[src/rtl/mem_req_if.sv]
// Request/memory/response bundle of the memory request unit.
// slave is the unit's view; master is the controller-and-memory side.
interface mem_req_if;
    logic        req_valid;
    logic        req_ready;
    logic [1:0]  req_type;
    logic [2:0]  req_funct3;
    logic [31:0] req_addr;
    logic [31:0] req_wdata;
    logic        mem_read;
    logic        mem_write;
    logic [31:0] mem_address;
    logic [3:0]  mem_byte_enable;
    logic [31:0] mem_wdata;
    logic        mem_resp;
    logic [31:0] mem_rdata;
    logic        resp_valid;
    logic [31:0] resp_rdata;
    logic        err_valid;
    logic [1:0]  err_code;

    modport slave (
        input  req_valid, req_type, req_funct3, req_addr, req_wdata, mem_resp, mem_rdata,
        output req_ready, mem_read, mem_write, mem_address, mem_byte_enable, mem_wdata,
        output resp_valid, resp_rdata, err_valid, err_code
    );

    modport master (
        output req_valid, req_type, req_funct3, req_addr, req_wdata, mem_resp, mem_rdata,
        input  req_ready, mem_read, mem_write, mem_address, mem_byte_enable, mem_wdata,
        input  resp_valid, resp_rdata, err_valid, err_code
    );
endinterface

[src/rtl/mem_req_unit.sv]
// Single-outstanding memory request unit: classifies fetch/load/store requests,
// drives aligned word accesses with lane enables, and reports completion, errors and timeouts.
module mem_req_unit #(
    parameter int unsigned TIMEOUT_CYCLES = 256
) (
    input  logic      clk,
    input  logic      rst,
    mem_req_if.slave  bus
);

    localparam logic [1:0] IDLE = 2'd0;
    localparam logic [1:0] REQ  = 2'd1;
    localparam logic [1:0] DONE = 2'd2;
    localparam logic [1:0] ERR  = 2'd3;

    localparam logic [1:0]  TYPE_STORE   = 2'b10;
    localparam logic [15:0] TIMEOUT_LAST = 16'(TIMEOUT_CYCLES - 1);

    function automatic logic is_illegal(input logic [1:0] t, input logic [2:0] f3);
        logic ill;
        ill = 1'b0;
        case (t)
            2'b00:   ill = 1'b0;
            2'b01:   ill = (f3 == 3'b011) || (f3 == 3'b110) || (f3 == 3'b111);
            2'b10:   ill = (f3 >= 3'b011);
            default: ill = 1'b1;
        endcase
        return ill;
    endfunction

    // Fetches are always word accesses; funct3 low bits give the width of loads/stores.
    function automatic logic is_misaligned(input logic [1:0] t, input logic [1:0] w,
                                           input logic [1:0] a);
        logic mis;
        mis = 1'b0;
        case (t)
            2'b00: mis = (a != 2'b00);
            2'b01, 2'b10: begin
                case (w)
                    2'b01:   mis = a[0];
                    2'b10:   mis = (a != 2'b00);
                    default: mis = 1'b0;
                endcase
            end
            default: mis = 1'b0;
        endcase
        return mis;
    endfunction

    function automatic logic [3:0] lane_enable(input logic [1:0] t, input logic [1:0] w,
                                               input logic [1:0] a);
        logic [3:0] be;
        be = 4'b1111;
        if (t == TYPE_STORE) begin
            case (w)
                2'b00:   be = 4'b0001 << a;
                2'b01:   be = 4'b0011 << a;
                default: be = 4'b1111;
            endcase
        end else begin
            be = 4'b1111;
        end
        return be;
    endfunction

    function automatic logic [31:0] store_lanes(input logic [1:0] w, input logic [1:0] a,
                                                input logic [31:0] wd);
        logic [31:0] d;
        d = 32'h0000_0000;
        case (w)
            2'b00:   d = {24'h00_0000, wd[7:0]} << {a, 3'b000};
            2'b01:   d = {16'h0000, wd[15:0]} << {a[1], 4'b0000};
            default: d = wd;
        endcase
        return d;
    endfunction

    logic [1:0]  state_r;
    logic        req_ready_r;
    logic [1:0]  type_r;
    logic [15:0] cnt_r;
    logic        mem_read_r;
    logic        mem_write_r;
    logic [31:0] mem_address_r;
    logic [3:0]  mem_be_r;
    logic [31:0] mem_wdata_r;
    logic        resp_valid_r;
    logic [31:0] resp_rdata_r;
    logic        err_valid_r;
    logic [1:0]  err_code_r;

    logic        accept_s;
    logic        illegal_s;
    logic        misaligned_s;
    logic        timeout_s;
    logic [1:0]  state_nx_s;

    // Request classification and timeout detection.
    always_comb begin
        accept_s     = bus.req_valid && req_ready_r;
        illegal_s    = is_illegal(bus.req_type, bus.req_funct3);
        misaligned_s = is_misaligned(bus.req_type, bus.req_funct3[1:0], bus.req_addr[1:0]);
        timeout_s    = (cnt_r == TIMEOUT_LAST) && !bus.mem_resp;
    end

    // Next-state logic; a response in the last allowed cycle beats the timeout.
    always_comb begin
        state_nx_s = state_r;
        case (state_r)
            IDLE: begin
                if (accept_s) begin
                    state_nx_s = (illegal_s || misaligned_s) ? ERR : REQ;
                end else begin
                    state_nx_s = IDLE;
                end
            end
            REQ: begin
                if (bus.mem_resp) begin
                    state_nx_s = DONE;
                end else if (timeout_s) begin
                    state_nx_s = ERR;
                end else begin
                    state_nx_s = REQ;
                end
            end
            DONE:    state_nx_s = IDLE;
            ERR:     state_nx_s = IDLE;
            default: state_nx_s = IDLE;
        endcase
    end

    // State, captured request and all registered outputs.
    always_ff @(posedge clk) begin
        if (!rst) begin
            state_r       <= IDLE;
            req_ready_r   <= 1'b1;
            type_r        <= 2'b00;
            cnt_r         <= 16'h0000;
            mem_read_r    <= 1'b0;
            mem_write_r   <= 1'b0;
            mem_address_r <= 32'h0000_0000;
            mem_be_r      <= 4'b0000;
            mem_wdata_r   <= 32'h0000_0000;
            resp_valid_r  <= 1'b0;
            resp_rdata_r  <= 32'h0000_0000;
            err_valid_r   <= 1'b0;
            err_code_r    <= 2'b00;
        end else begin
            state_r      <= state_nx_s;
            req_ready_r  <= (state_nx_s == IDLE);
            resp_valid_r <= (state_nx_s == DONE);
            err_valid_r  <= (state_nx_s == ERR);
            case (state_r)
                IDLE: begin
                    if (accept_s) begin
                        type_r       <= bus.req_type;
                        cnt_r        <= 16'h0000;
                        resp_rdata_r <= 32'h0000_0000;
                        if (illegal_s) begin
                            err_code_r <= 2'b10;
                        end else if (misaligned_s) begin
                            err_code_r <= 2'b01;
                        end else begin
                            err_code_r    <= 2'b00;
                            mem_read_r    <= (bus.req_type != TYPE_STORE);
                            mem_write_r   <= (bus.req_type == TYPE_STORE);
                            mem_address_r <= {bus.req_addr[31:2], 2'b00};
                            mem_be_r      <= lane_enable(bus.req_type, bus.req_funct3[1:0],
                                                         bus.req_addr[1:0]);
                            mem_wdata_r   <= (bus.req_type == TYPE_STORE)
                                             ? store_lanes(bus.req_funct3[1:0], bus.req_addr[1:0],
                                                           bus.req_wdata)
                                             : 32'h0000_0000;
                        end
                    end
                end
                REQ: begin
                    if (bus.mem_resp) begin
                        mem_read_r   <= 1'b0;
                        mem_write_r  <= 1'b0;
                        resp_rdata_r <= (type_r == TYPE_STORE) ? 32'h0000_0000 : bus.mem_rdata;
                    end else if (timeout_s) begin
                        mem_read_r  <= 1'b0;
                        mem_write_r <= 1'b0;
                        err_code_r  <= 2'b11;
                    end else begin
                        cnt_r <= cnt_r + 16'h0001;
                    end
                end
                default: begin
                end
            endcase
        end
    end

    assign bus.req_ready       = req_ready_r;
    assign bus.mem_read        = mem_read_r;
    assign bus.mem_write       = mem_write_r;
    assign bus.mem_address     = mem_address_r;
    assign bus.mem_byte_enable = mem_be_r;
    assign bus.mem_wdata       = mem_wdata_r;
    assign bus.resp_valid      = resp_valid_r;
    assign bus.resp_rdata      = resp_rdata_r;
    assign bus.err_valid       = err_valid_r;
    assign bus.err_code        = err_code_r;

endmodule

[src/flat_wrapper.sv]
// flat-port wrapper written by rule: the top's interface ports become plain ports
module mem_req_unit_flat 
#(
    parameter int unsigned TIMEOUT_CYCLES = 256
)
  (clk, rst, bus_req_valid, bus_req_type, bus_req_funct3, bus_req_addr, bus_req_wdata, bus_mem_resp, bus_mem_rdata, bus_req_ready, bus_mem_read, bus_mem_write, bus_mem_address, bus_mem_byte_enable, bus_mem_wdata, bus_resp_valid, bus_resp_rdata, bus_err_valid, bus_err_code);
  mem_req_if bus_i ();
  input  logic clk;
  input  logic rst;
  input wire logic [$bits(bus_i.req_valid)-1:0] bus_req_valid;
  input wire logic [$bits(bus_i.req_type)-1:0] bus_req_type;
  input wire logic [$bits(bus_i.req_funct3)-1:0] bus_req_funct3;
  input wire logic [$bits(bus_i.req_addr)-1:0] bus_req_addr;
  input wire logic [$bits(bus_i.req_wdata)-1:0] bus_req_wdata;
  input wire logic [$bits(bus_i.mem_resp)-1:0] bus_mem_resp;
  input wire logic [$bits(bus_i.mem_rdata)-1:0] bus_mem_rdata;
  output wire logic [$bits(bus_i.req_ready)-1:0] bus_req_ready;
  output wire logic [$bits(bus_i.mem_read)-1:0] bus_mem_read;
  output wire logic [$bits(bus_i.mem_write)-1:0] bus_mem_write;
  output wire logic [$bits(bus_i.mem_address)-1:0] bus_mem_address;
  output wire logic [$bits(bus_i.mem_byte_enable)-1:0] bus_mem_byte_enable;
  output wire logic [$bits(bus_i.mem_wdata)-1:0] bus_mem_wdata;
  output wire logic [$bits(bus_i.resp_valid)-1:0] bus_resp_valid;
  output wire logic [$bits(bus_i.resp_rdata)-1:0] bus_resp_rdata;
  output wire logic [$bits(bus_i.err_valid)-1:0] bus_err_valid;
  output wire logic [$bits(bus_i.err_code)-1:0] bus_err_code;
  assign bus_i.req_valid = bus_req_valid;
  assign bus_i.req_type = bus_req_type;
  assign bus_i.req_funct3 = bus_req_funct3;
  assign bus_i.req_addr = bus_req_addr;
  assign bus_i.req_wdata = bus_req_wdata;
  assign bus_i.mem_resp = bus_mem_resp;
  assign bus_i.mem_rdata = bus_mem_rdata;
  assign bus_req_ready = bus_i.req_ready;
  assign bus_mem_read = bus_i.mem_read;
  assign bus_mem_write = bus_i.mem_write;
  assign bus_mem_address = bus_i.mem_address;
  assign bus_mem_byte_enable = bus_i.mem_byte_enable;
  assign bus_mem_wdata = bus_i.mem_wdata;
  assign bus_resp_valid = bus_i.resp_valid;
  assign bus_resp_rdata = bus_i.resp_rdata;
  assign bus_err_valid = bus_i.err_valid;
  assign bus_err_code = bus_i.err_code;
  mem_req_unit #(.TIMEOUT_CYCLES(TIMEOUT_CYCLES)) u_core (.clk(clk), .rst(rst), .bus(bus_i));
endmodule
[config.mk]
export PLATFORM = ihp-sg13g2
export DESIGN_NAME = mem_req_unit_flat
export DESIGN_NICKNAME = d
export VERILOG_FILES = /design/src/rtl/mem_req_if.sv /design/src/rtl/mem_req_unit.sv /design/src/flat_wrapper.sv
export SDC_FILE = /design/constraint.sdc
export NUM_CORES = 1
export LEC_CHECK = 0
export BUFFER_PORTS_ARGS = -buffer_cell sg13g2_buf_1
export CORE_MARGIN = 25
export CORE_UTILIZATION = 47
export DETAILED_ROUTE_END_ITERATION = 10
export PLACE_DENSITY = 0.78
export REMOVE_ABC_BUFFERS = 1
export SLEW_MARGIN = 20
export SYNTH_ARGS = -nofsm -noshare
export SYNTH_HDL_FRONTEND = slang
export SYNTH_SLANG_ARGS = --single-unit
export TNS_END_PERCENT = 1
[constraint.sdc]
create_clock -name clk -period 1.2 [get_ports clk]
set_input_delay 0.24 -clock clk [delete_from_list [all_inputs] [get_ports clk]]
set_output_delay 0.24 -clock clk [all_outputs]
set_load 0.01 [all_outputs]
==> results of run 1 <==
-- layer usage --
| layer | up-vias | global-route usage [%] | wire, um |
|---|---|---|---|
| Metal5 | - | 0 | 10 |
| Metal4 | 6 | 0.367 | 1000 |
| Metal3 | 163 | 13.8 | 12200 |
| Metal2 | 2848 | 24.7 | 16600 |
| Metal1 | 3228 | - | - |
-- power by group --
part | internal [mW] | total (mW) | switching (mW)
Combinational | 0.462 | 1.07 | 0.612
Clock | 3.95 | 5.55 | 1.60
Sequential | 5.83 | 5.87 | 0.0435
Total | 10.2 | 12.5 | 2.26
-- registers in the layout, indices dropped and copies added, names as in the netlist --
register / cells
u_core.type_r: 2
u_core.bus.resp_rdata: 32
u_core.state_r: 2
u_core.bus.mem_address: 30
u_core.bus.mem_write: 1
u_core.bus.mem_byte_enable: 4
u_core.bus.mem_wdata: 32
u_core.bus.req_ready: 1
u_core.bus.resp_valid: 1
u_core.bus.mem_read: 1
u_core.cnt_r: 16
u_core.bus.err_valid: 1
u_core.bus.err_code: 2
-- cells in the final DEF, fill, tap and decap left out, types with 20 or more instances in the layout --
master | Yosys | layout
buf_8 | 8 | 48
buf_1 | 32 | 300
buf_16 | 0 | 20
nand3_1 | 71 | 71
a22oi_1 | 24 | 24
dfrbpq_1 | 125 | 120
nand2_1 | 158 | 157
nor2_1 | 26 | 26
a21oi_1 | 99 | 90
buf_2 | 16 | 20
tiehi | 1 | 125
o21ai_1 | 25 | 25
-- cell families (layout without fill, tap and decap cells) --
| logic type | count (synthesis) | count (layout) | share of synthesized area (%) |
|---|---|---|---|
| buffers and inverters | 75 | 411 | 6.56 |
| flip-flops | 125 | 125 | 54.4 |
| AO/OA/AOI/OAI | 153 | 153 | 12.9 |
| multiplexers | 2 | 2 | 0.322 |
| other | 2 | 127 | 0.129 |
| AND/OR/NAND/NOR | 319 | 319 | 24.0 |
| XOR/XNOR | 13 | 13 | 1.68 |
-- final timing paths --
check	cells after the start	start	end	slack (ns)
min reg2reg	2	u_core.bus.mem_wdata[25]$_SDFFE_PN0P_	u_core.bus.mem_wdata[25]$_SDFFE_PN0P_	0.28
min	3	bus_req_addr[3]	u_core.bus.mem_address[3]$_SDFFE_PN0P_	0.04
max reg2reg	7	u_core.cnt_r[0]$_SDFFE_PN0P_	u_core.bus.mem_read$_SDFFE_PN0P_	0.01
max	7	u_core.cnt_r[0]$_SDFFE_PN0P_	u_core.bus.mem_read$_SDFFE_PN0P_	0.01
-- layout make-up --
| type | count | area share, % |
|---|---|---|
| flip-flops and latches | 125 | 38.1 |
| inverters | 12 | 0.439 |
| clock inverters | 3 | 0.101 |
| multi-input cells | 487 | 27.7 |
| tie cells | 127 | 5.72 |
| clock buffers | 49 | 9.33 |
| repair buffers | 347 | 18.7 |
-- per-stage QoR --
stage / utilization (%) / power (mW) / instances / hold WS [ns]
2_1_floorplan: - / 6.31 / 751 / 0.273
3_3_place_gp: 62.1 / 6.93 / 1093 / 0.278
3_5_place_dp: 62.1 / 6.94 / 1093 / 0.281
4_1_cts: 68.7 / 12.5 / 1146 / 0.0120
5_1_grt: 69.2 / 12.9 / 1150 / 0.0145
6_report: 69.2 / 12.5 / 1150 / 0.0406
-- critical path: stages (launching register included) --
cell	delay [ns]
dfrbpq_1	0.20
nand3_1	0.15
or3_1	0.22
nor2_1	0.09
nor2_1	0.06
nor3_2	0.08
buf_2	0.11
mux2_1	0.16
-- repair_timing --
item	4_1_cts	5_1_grt
pin swaps	2	15
setup buffers	1	4
resized for setup	4	19
setup endpoints to repair	4	110
==> results.json, run 1 <==
{
  "max_cap_viol_count": 0,
  "die_area_um2": 41900,
  "port_buffers": 209,
  "placed_area_um2": 14500,
  "syn_avg_cell_area_um2": 16.3,
  "rsz0062_at_grt": "true",
  "syn_inst": 689,
  "synth_common_cells": "nand2_1, dfrbpq_1, a21oi_1",
  "clk_path_buf_depth": 3,
  "cts_hold_buf": 0,
  "holdCritPathClass": "in -> reg",
  "ys_seq_area_share_pct": 54.4,
  "grt_use_total_pct": 9.41,
  "nFillCells": 1138,
  "final_nets": 1254,
  "clock.fmax_ghz": 0.844,
  "arrival_ns": 1.43,
  "grt_pass1_wl_mm": 44.7,
  "antenna_found_initial": 0,
  "vias": 6245,
  "die_w_um": 205,
  "min_period_ns": 1.19,
  "yosysWarnings": 1,
  "multi_input_area_um2": 4460,
  "die_h_um": 205,
  "cp-start-kind": "flop",
  "firstDrtPassIters": 5,
  "yosysMostFrequentCell": "nand2_1",
  "drtIter0Drc": 403,
  "final.setup.tns_ns": 0,
  "grt_max_degree": 17,
  "synth.distinct_cells": 37,
  "leakagePower_nw": 552,
  "cts_buffers": 49,
  "drive_gt1_share_pct": 11.5,
  "status": "finished with violations",
  "critPathMaxFanout": 3,
  "yosys.area.top_type": "dfrbpq_1",
  "grt_pass1_vias": 6357,
  "wl_mm": 29.8,
  "clock_skew_ns": 0.00965,
  "synth_ff_type": "dfrbpq_1",
  "maxSlewViolCount": 0,
  "num_rows": 40,
  "cts_tree": "built",
  "tightest_slew_ns": 0.210,
  "clk_pin_slew_worst_paths_ns": 0.02,
  "synth.area.top_cells": "dfrbpq_1, nand2_1, a21oi_1, nand3_1, a22oi_1",
  "critPathKind": "reg -> reg",
  "violations": "fanout limit",
  "cp.required_ns": 1.44,
  "cts_max_level": 5,
  "via_per_inst": 5.43,
  "layout_setup_ws_ns": 0.0145,
  "finalHoldViolations": 0,
  "power_density_nw_per_um2": 776,
  "finalInstanceArea_um2": 16100,
  "wl_per_cell_um": 25.9,
  "drv_fanout": 1,
  "relSlewSlack_pct": 91.6,
  "synth-seq-cells": 125,
  "ant_nets": 0,
  "hpwlAfterDp_mm": 23.7,
  "route.detailed.drc": 0,
  "io_pins": 212,
  "syn_area_um2": 11300,
  "finalCritPeriodShare_pct": 98.8,
  "synth_top_area_share_pct": 54.4,
  "start_util_pct": 48.3,
  "finalSetupViolCount": 0,
  "diodes": 0,
  "coreArea_um2": 23300,
  "overflow": 0,
  "synthToLayoutAreaGrowth_pct": 43.2,
  "numClockSinks": 125,
  "tapCellCount": 0,
  "ff_latch_area_um2": 6130,
  "clock_latency_ns": 0.37,
  "dp_slack_ns": -0.169,
  "root_buffer": "buf_8",
  "peakVddDrop_mv": 17.6,
  "end_kind": "flop",
  "gp_congestion": 0.578
}
Power figures use the tool's default switching activity.
==> inputs of run 2 (changes only) <==
REMOVE_ABC_BUFFERS = default   (was 1)
==> results.json, run 2 (synthesis gave the netlist of run 1 again) <==
{
  "cp.required_ns": 1.44,
  "vias": 6077,
  "status": "finished with violations",
  "num_rows": 40,
  "utilization_pct": 69.8,
  "start_util_pct": 48.3,
  "tightest_slew_ns": 0.208,
  "grt_pass1_vias": 6224,
  "port_buffers": 209,
  "via_per_inst": 5.28,
  "tapCellCount": 0,
  "nFillCells": 1143,
  "coreArea_um2": 23300,
  "peakVddDrop_mv": 15.3,
  "power_density_nw_per_um2": 770,
  "clk_pin_slew_worst_paths_ns": 0.03,
  "numClockSinks": 125,
  "drive_gt1_share_pct": 13.0,
  "r2r_cells": 9,
  "clock.fmax_ghz": 0.837,
  "route.detailed.drc": 0,
  "io_pins": 212,
  "hpwlAfterDp_mm": 23.0,
  "gp_congestion": 0.580,
  "clk_path_buf_depth": 3,
  "cts_tree": "built",
  "drtIter0Drc": 371,
  "synthToLayoutAreaGrowth_pct": 44.4,
  "grt_pass1_wl_mm": 43.4,
  "holdCritPathClass": "in -> reg",
  "final_common_cell": "buf_1",
  "antenna_found_initial": 0,
  "critPathKind": "reg -> reg",
  "cts_buffers": 49,
  "max_cap_viol_count": 0,
  "die_h_um": 205,
  "min_path_cells": 3,
  "die_area_um2": 41900,
  "overflow": 0,
  "root_buffer": "buf_8",
  "finalSetupViolCount": 0,
  "violations": "fanout limit",
  "cts_hold_buf": 0,
  "firstDrtPassIters": 4,
  "maxSlewViolCount": 0,
  "relSlewSlack_pct": 91.7,
  "ff_latch_area_um2": 6130,
  "wl_per_cell_um": 25.5,
  "clock_latency_ns": 0.37,
  "grt_max_degree": 17,
  "finalHoldViolations": 0,
  "wl_mm": 29.3,
  "grt_use_total_pct": 9.19,
  "finalPower_mw": 12.5,
  "clock_skew_ns": 0.00558,
  "arrival_ns": 1.44,
  "min_period_ns": 1.19,
  "diodes": 0,
  "ant_nets": 0,
  "cp-start-kind": "flop",
  "critPathMaxFanout": 7,
  "final_nets": 1254,
  "leakagePower_nw": 544,
  "cts_max_level": 5,
  "rsz0062_at_grt": "true",
  "drv_fanout": 1,
  "multi_input_area_um2": 4500,
  "final_cell_mix": "buf_1, nand2_1, tiehi, dfrbpq_1, a21oi_1",
  "end_kind": "flop",
  "die_w_um": 205,
  "finalCritPeriodShare_pct": 99.5
}
## run 2: changes by cell type in the layout (fill, tap and decap cells not counted), moves of 2 or more
| cell | previous run | this run |
|---|---|---|
| buf_16 | 20 | 16 |
| buf_4 | 8 | 11 |
| buf_8 | 48 | 63 |
| nand2_2 | 2 | 6 |
| buf_2 | 20 | 16 |
| nor2_2 | 5 | 7 |
| buf_1 | 300 | 290 |
| nor2_1 | 26 | 24 |
| dfrbpq_2 | 5 | 3 |
| nand2_1 | 157 | 153 |
| dfrbpq_1 | 120 | 122 |
## run 2: area by class of cell
class	instances	area share (%)
Clock inverter	3	0.100
Sequential cell	125	37.7
Tie cell	127	5.67
Inverter	12	0.446
Multi-Input combinational cell	487	27.7
Clock buffer	49	9.25
Timing Repair Buffer	347	19.2
## run 2: power by group
| group | internal, mW | switching, mW | total (mW) |
|---|---|---|---|
| Clock | 3.95 | 1.60 | 5.55 |
| Sequential | 5.83 | 0.0441 | 5.87 |
| Combinational | 0.487 | 0.613 | 1.10 |
## run 2: worst max-delay path: stages, from the launching register on
cell and delay, ns:
dfrbpq_2 0.19, nand3b_1 0.15, nor2_2 0.15, buf_8 0.11, buf_8 0.06, nand2_2 0.09
buf_8 0.13, buf_8 0.08, nand2_1 0.05, a21oi_2 0.06
## run 2: final timing paths
kind / startpoint / endpoint / slack, ns
setup / recovery: u_core.state_r[0]$_SDFF_PN0_ / u_core.bus.mem_address[15]$_SDFFE_PN0P_ / 0.006
hold / removal: bus_req_addr[25] / u_core.bus.mem_address[25]$_SDFFE_PN0P_ / 0.04
setup reg to reg: u_core.state_r[0]$_SDFF_PN0_ / u_core.bus.mem_address[15]$_SDFFE_PN0P_ / 0.006
hold reg to reg: u_core.bus.resp_rdata[3]$_SDFFE_PN0P_ / u_core.bus.resp_rdata[3]$_SDFFE_PN0P_ / 0.28
## run 2: per-layer routing
metal   share of wire [%]  global-route usage (%)  wire, um  up-vias
Metal2                 56                    23.7     16300     2711
Metal3                 42                    14.0     12300      125
Metal4                2.4                   0.147       695        0
Metal1                  -                       -         -     3241
Metal5                  0                       0         0        -
## run 2: what timing repair did
item | 4_1_cts | 5_1_grt
endpoints found under the setup margin | 23 | 107
pin swaps | 3 | 19
setup buffers | 2 | 8
resized for setup | 6 | 47
## run 2: through the flow
stage | TNS, ns | cells | cell area (um^2) | hold slack (ns) | setup WS, ns
2_1_floorplan | 0 | 814 | 12300 | 0.273 | 0.00878
3_3_place_gp | -11.77 | 1087 | 14400 | 0.276 | -0.168
3_5_place_dp | -14.86 | 1088 | 14400 | 0.282 | -0.347
4_1_cts | -0.0134 | 1142 | 15900 | 0.0162 | -0.00543
5_1_grt | -2.25 | 1150 | 16300 | 0.00894 | -0.0528
6_report | 0 | 1150 | 16300 | 0.0373 | 0.00550
==> inputs of run 3 (changes only) <==
CELL_PAD_IN_SITES_DETAIL_PLACEMENT = 1   (was default)
CELL_PAD_IN_SITES_GLOBAL_PLACEMENT = 2   (was default)
CORE_UTILIZATION = 30   (was 47)
PLACE_DENSITY = default   (was 0.78)
PLACE_DENSITY_LB_ADDON = 0.1   (was default)
==> results.json, run 3 (synthesis gave the netlist of run 1 again) <==
{
  "end_kind": "flop",
  "slowest_delay_ns": 0.17,
  "metal3_length_mm": 15.8,
  "violations": "fanout limit",
  "cpMostUsedCell": "buf_2",
  "finalCritPeriodShare_pct": 96.6,
  "vias": 5946,
  "final_cell_mix": "buf_1, nand2_1, dfrbpq_1, tiehi, a21oi_1",
  "layout_setup_ws_ns": 0.0414,
  "start_util_pct": 30.9,
  "grt_pass1_vias": 6687,
  "gp_congestion": 0.604,
  "critPathKind": "reg -> reg",
  "via_per_inst": 5.09,
  "die_w_um": 244,
  "clk_path_buf_depth": 3,
  "cp_cell_sequence": "buf_2, nor2b_2, buf_2, and2_1, buf_8, buf_1, nand3_1, a21oi_2",
  "ant_nets": 0,
  "peakVddDrop_mv": 12.9,
  "finalSetupViolCount": 0,
  "die_area_um2": 59400,
  "final_common_cell": "buf_1",
  "hpwlAfterDp_mm": 26.1,
  "max_cap_viol_count": 0,
  "final_nets": 1272,
  "grt_use_total_pct": 7.23,
  "clock.fmax_ghz": 0.863,
  "clock_skew_ns": 0.0235,
  "critPathTopFamily": "buffers and inverters",
  "power_density_nw_per_um2": 768,
  "placedCellCount": 1096,
  "drtIter0Drc": 218,
  "cts_buffers": 49,
  "root_buffer": "buf_8",
  "cp.required_ns": 1.44,
  "numClockSinks": 125,
  "synthToLayoutAreaGrowth_pct": 45.8,
  "finalInstanceArea_um2": 16400,
  "relSlewSlack_pct": 91.4,
  "cts_max_level": 5,
  "firstDrtPassIters": 4,
  "cts_tree": "built",
  "io_pins": 212,
  "tightest_slew_ns": 0.217,
  "grt_pass1_wl_mm": 47.8,
  "dp_slack_ns": -0.197,
  "leakagePower_nw": 1240,
  "drv_fanout": 1,
  "placed_area_um2": 14500,
  "drive_gt1_share_pct": 12.5,
  "min_period_ns": 1.16,
  "clk_pin_slew_worst_paths_ns": 0.02,
  "grt_max_degree": 17,
  "wl_metal2_mm": 16.4,
  "critPathBufInv": 4,
  "finalNonFillerCells": 1168,
  "diodes": 0,
  "port_buffers": 209,
  "route.detailed.drc": 0,
  "antenna_found_initial": 0,
  "die_h_um": 244,
  "wl_per_cell_um": 27.6,
  "rsz0062_at_grt": "true",
  "overflow": 0,
  "holdCritPathClass": "in -> reg",
  "num_rows": 50,
  "finalHoldViolations": 0,
  "status": "finished with violations",
  "wl_mm": 32.2,
  "slowest_stage": "dfrbpq_1",
  "arrival_ns": 1.40,
  "tapCellCount": 0,
  "route.metal4.wl_um": 28,
  "cp-start-kind": "flop",
  "clock_latency_ns": 0.39,
  "coreArea_um2": 36500,
  "maxSlewViolCount": 0,
  "critPathMaxFanout": 8
}
## run 3: path summary, 6_finish.rpt
kind	startpoint	endpoint	slack [ns]	cells after the start
max	u_core.state_r[0]$_SDFF_PN0_	u_core.bus.resp_rdata[23]$_SDFFE_PN0P_	0.04	8
min	bus_mem_rdata[13]	u_core.bus.resp_rdata[13]$_SDFFE_PN0P_	0.03	3
max reg2reg	u_core.state_r[0]$_SDFF_PN0_	u_core.bus.resp_rdata[23]$_SDFFE_PN0P_	0.04	8
min reg2reg	u_core.bus.mem_wdata[4]$_SDFFE_PN0P_	u_core.bus.mem_wdata[4]$_SDFFE_PN0P_	0.29	2
## run 3: worst register-to-register path: stages, from the launching register on
cell and delay, ns:
dfrbpq_1 0.17, buf_2 0.10, nor2b_2 0.13, buf_2 0.12, and2_1 0.11, buf_8 0.09, buf_1 0.11, nand3_1 0.12
a21oi_2 0.08
## run 3: final cells by class
cell class	instances	area [um^2]
clock buffers	49	1500
clock inverters	3	16.3
fillers	2605	20100
inverters	12	72.6
multi-input cells	487	4470
flip-flops and latches	125	6120
tie cells	127	922
repair buffers	365	3300
## run 3: routing by layer
metal | GRT usage [%] | share of wire, % | vias to the layer above
Metal2 | 16.6 | 51 | 2662
Metal4 | 0 | 0.087 | 0
Metal1 | - | - | 3269
Metal5 | 0 | 0 | -
Metal3 | 12.7 | 49 | 15
## run 3: report_power, final
part / switching, mW / internal, mW
clock network: 1.65 / 3.96
registers: 0.0437 / 5.83
logic: 0.616 / 0.505
total: 2.31 / 10.3
## run 3: through the flow
stage | utilization (%) | power, mW | TNS [ns] | hold WS, ns
after floorplan | - | 6.47 | 0 | 0.273
after global placement | 39.8 | 6.98 | -14.30 | 0.280
after detailed placement | 39.8 | 6.98 | -16.14 | 0.283
after CTS | 44.0 | 12.7 | -0.00131 | 0.0131
after global routing | 45.0 | 13.1 | -0.335 | 0.000655
final | 45.0 | 12.6 | 0 | 0.0339
## run 3: what timing repair did
action	CTS	global route
gates cloned	0	0
hold endpoints to repair	0	10
resized for setup	2	28
pin swaps	2	51
setup endpoints to repair	9	93
hold buffers	0	10
setup buffers	1	9
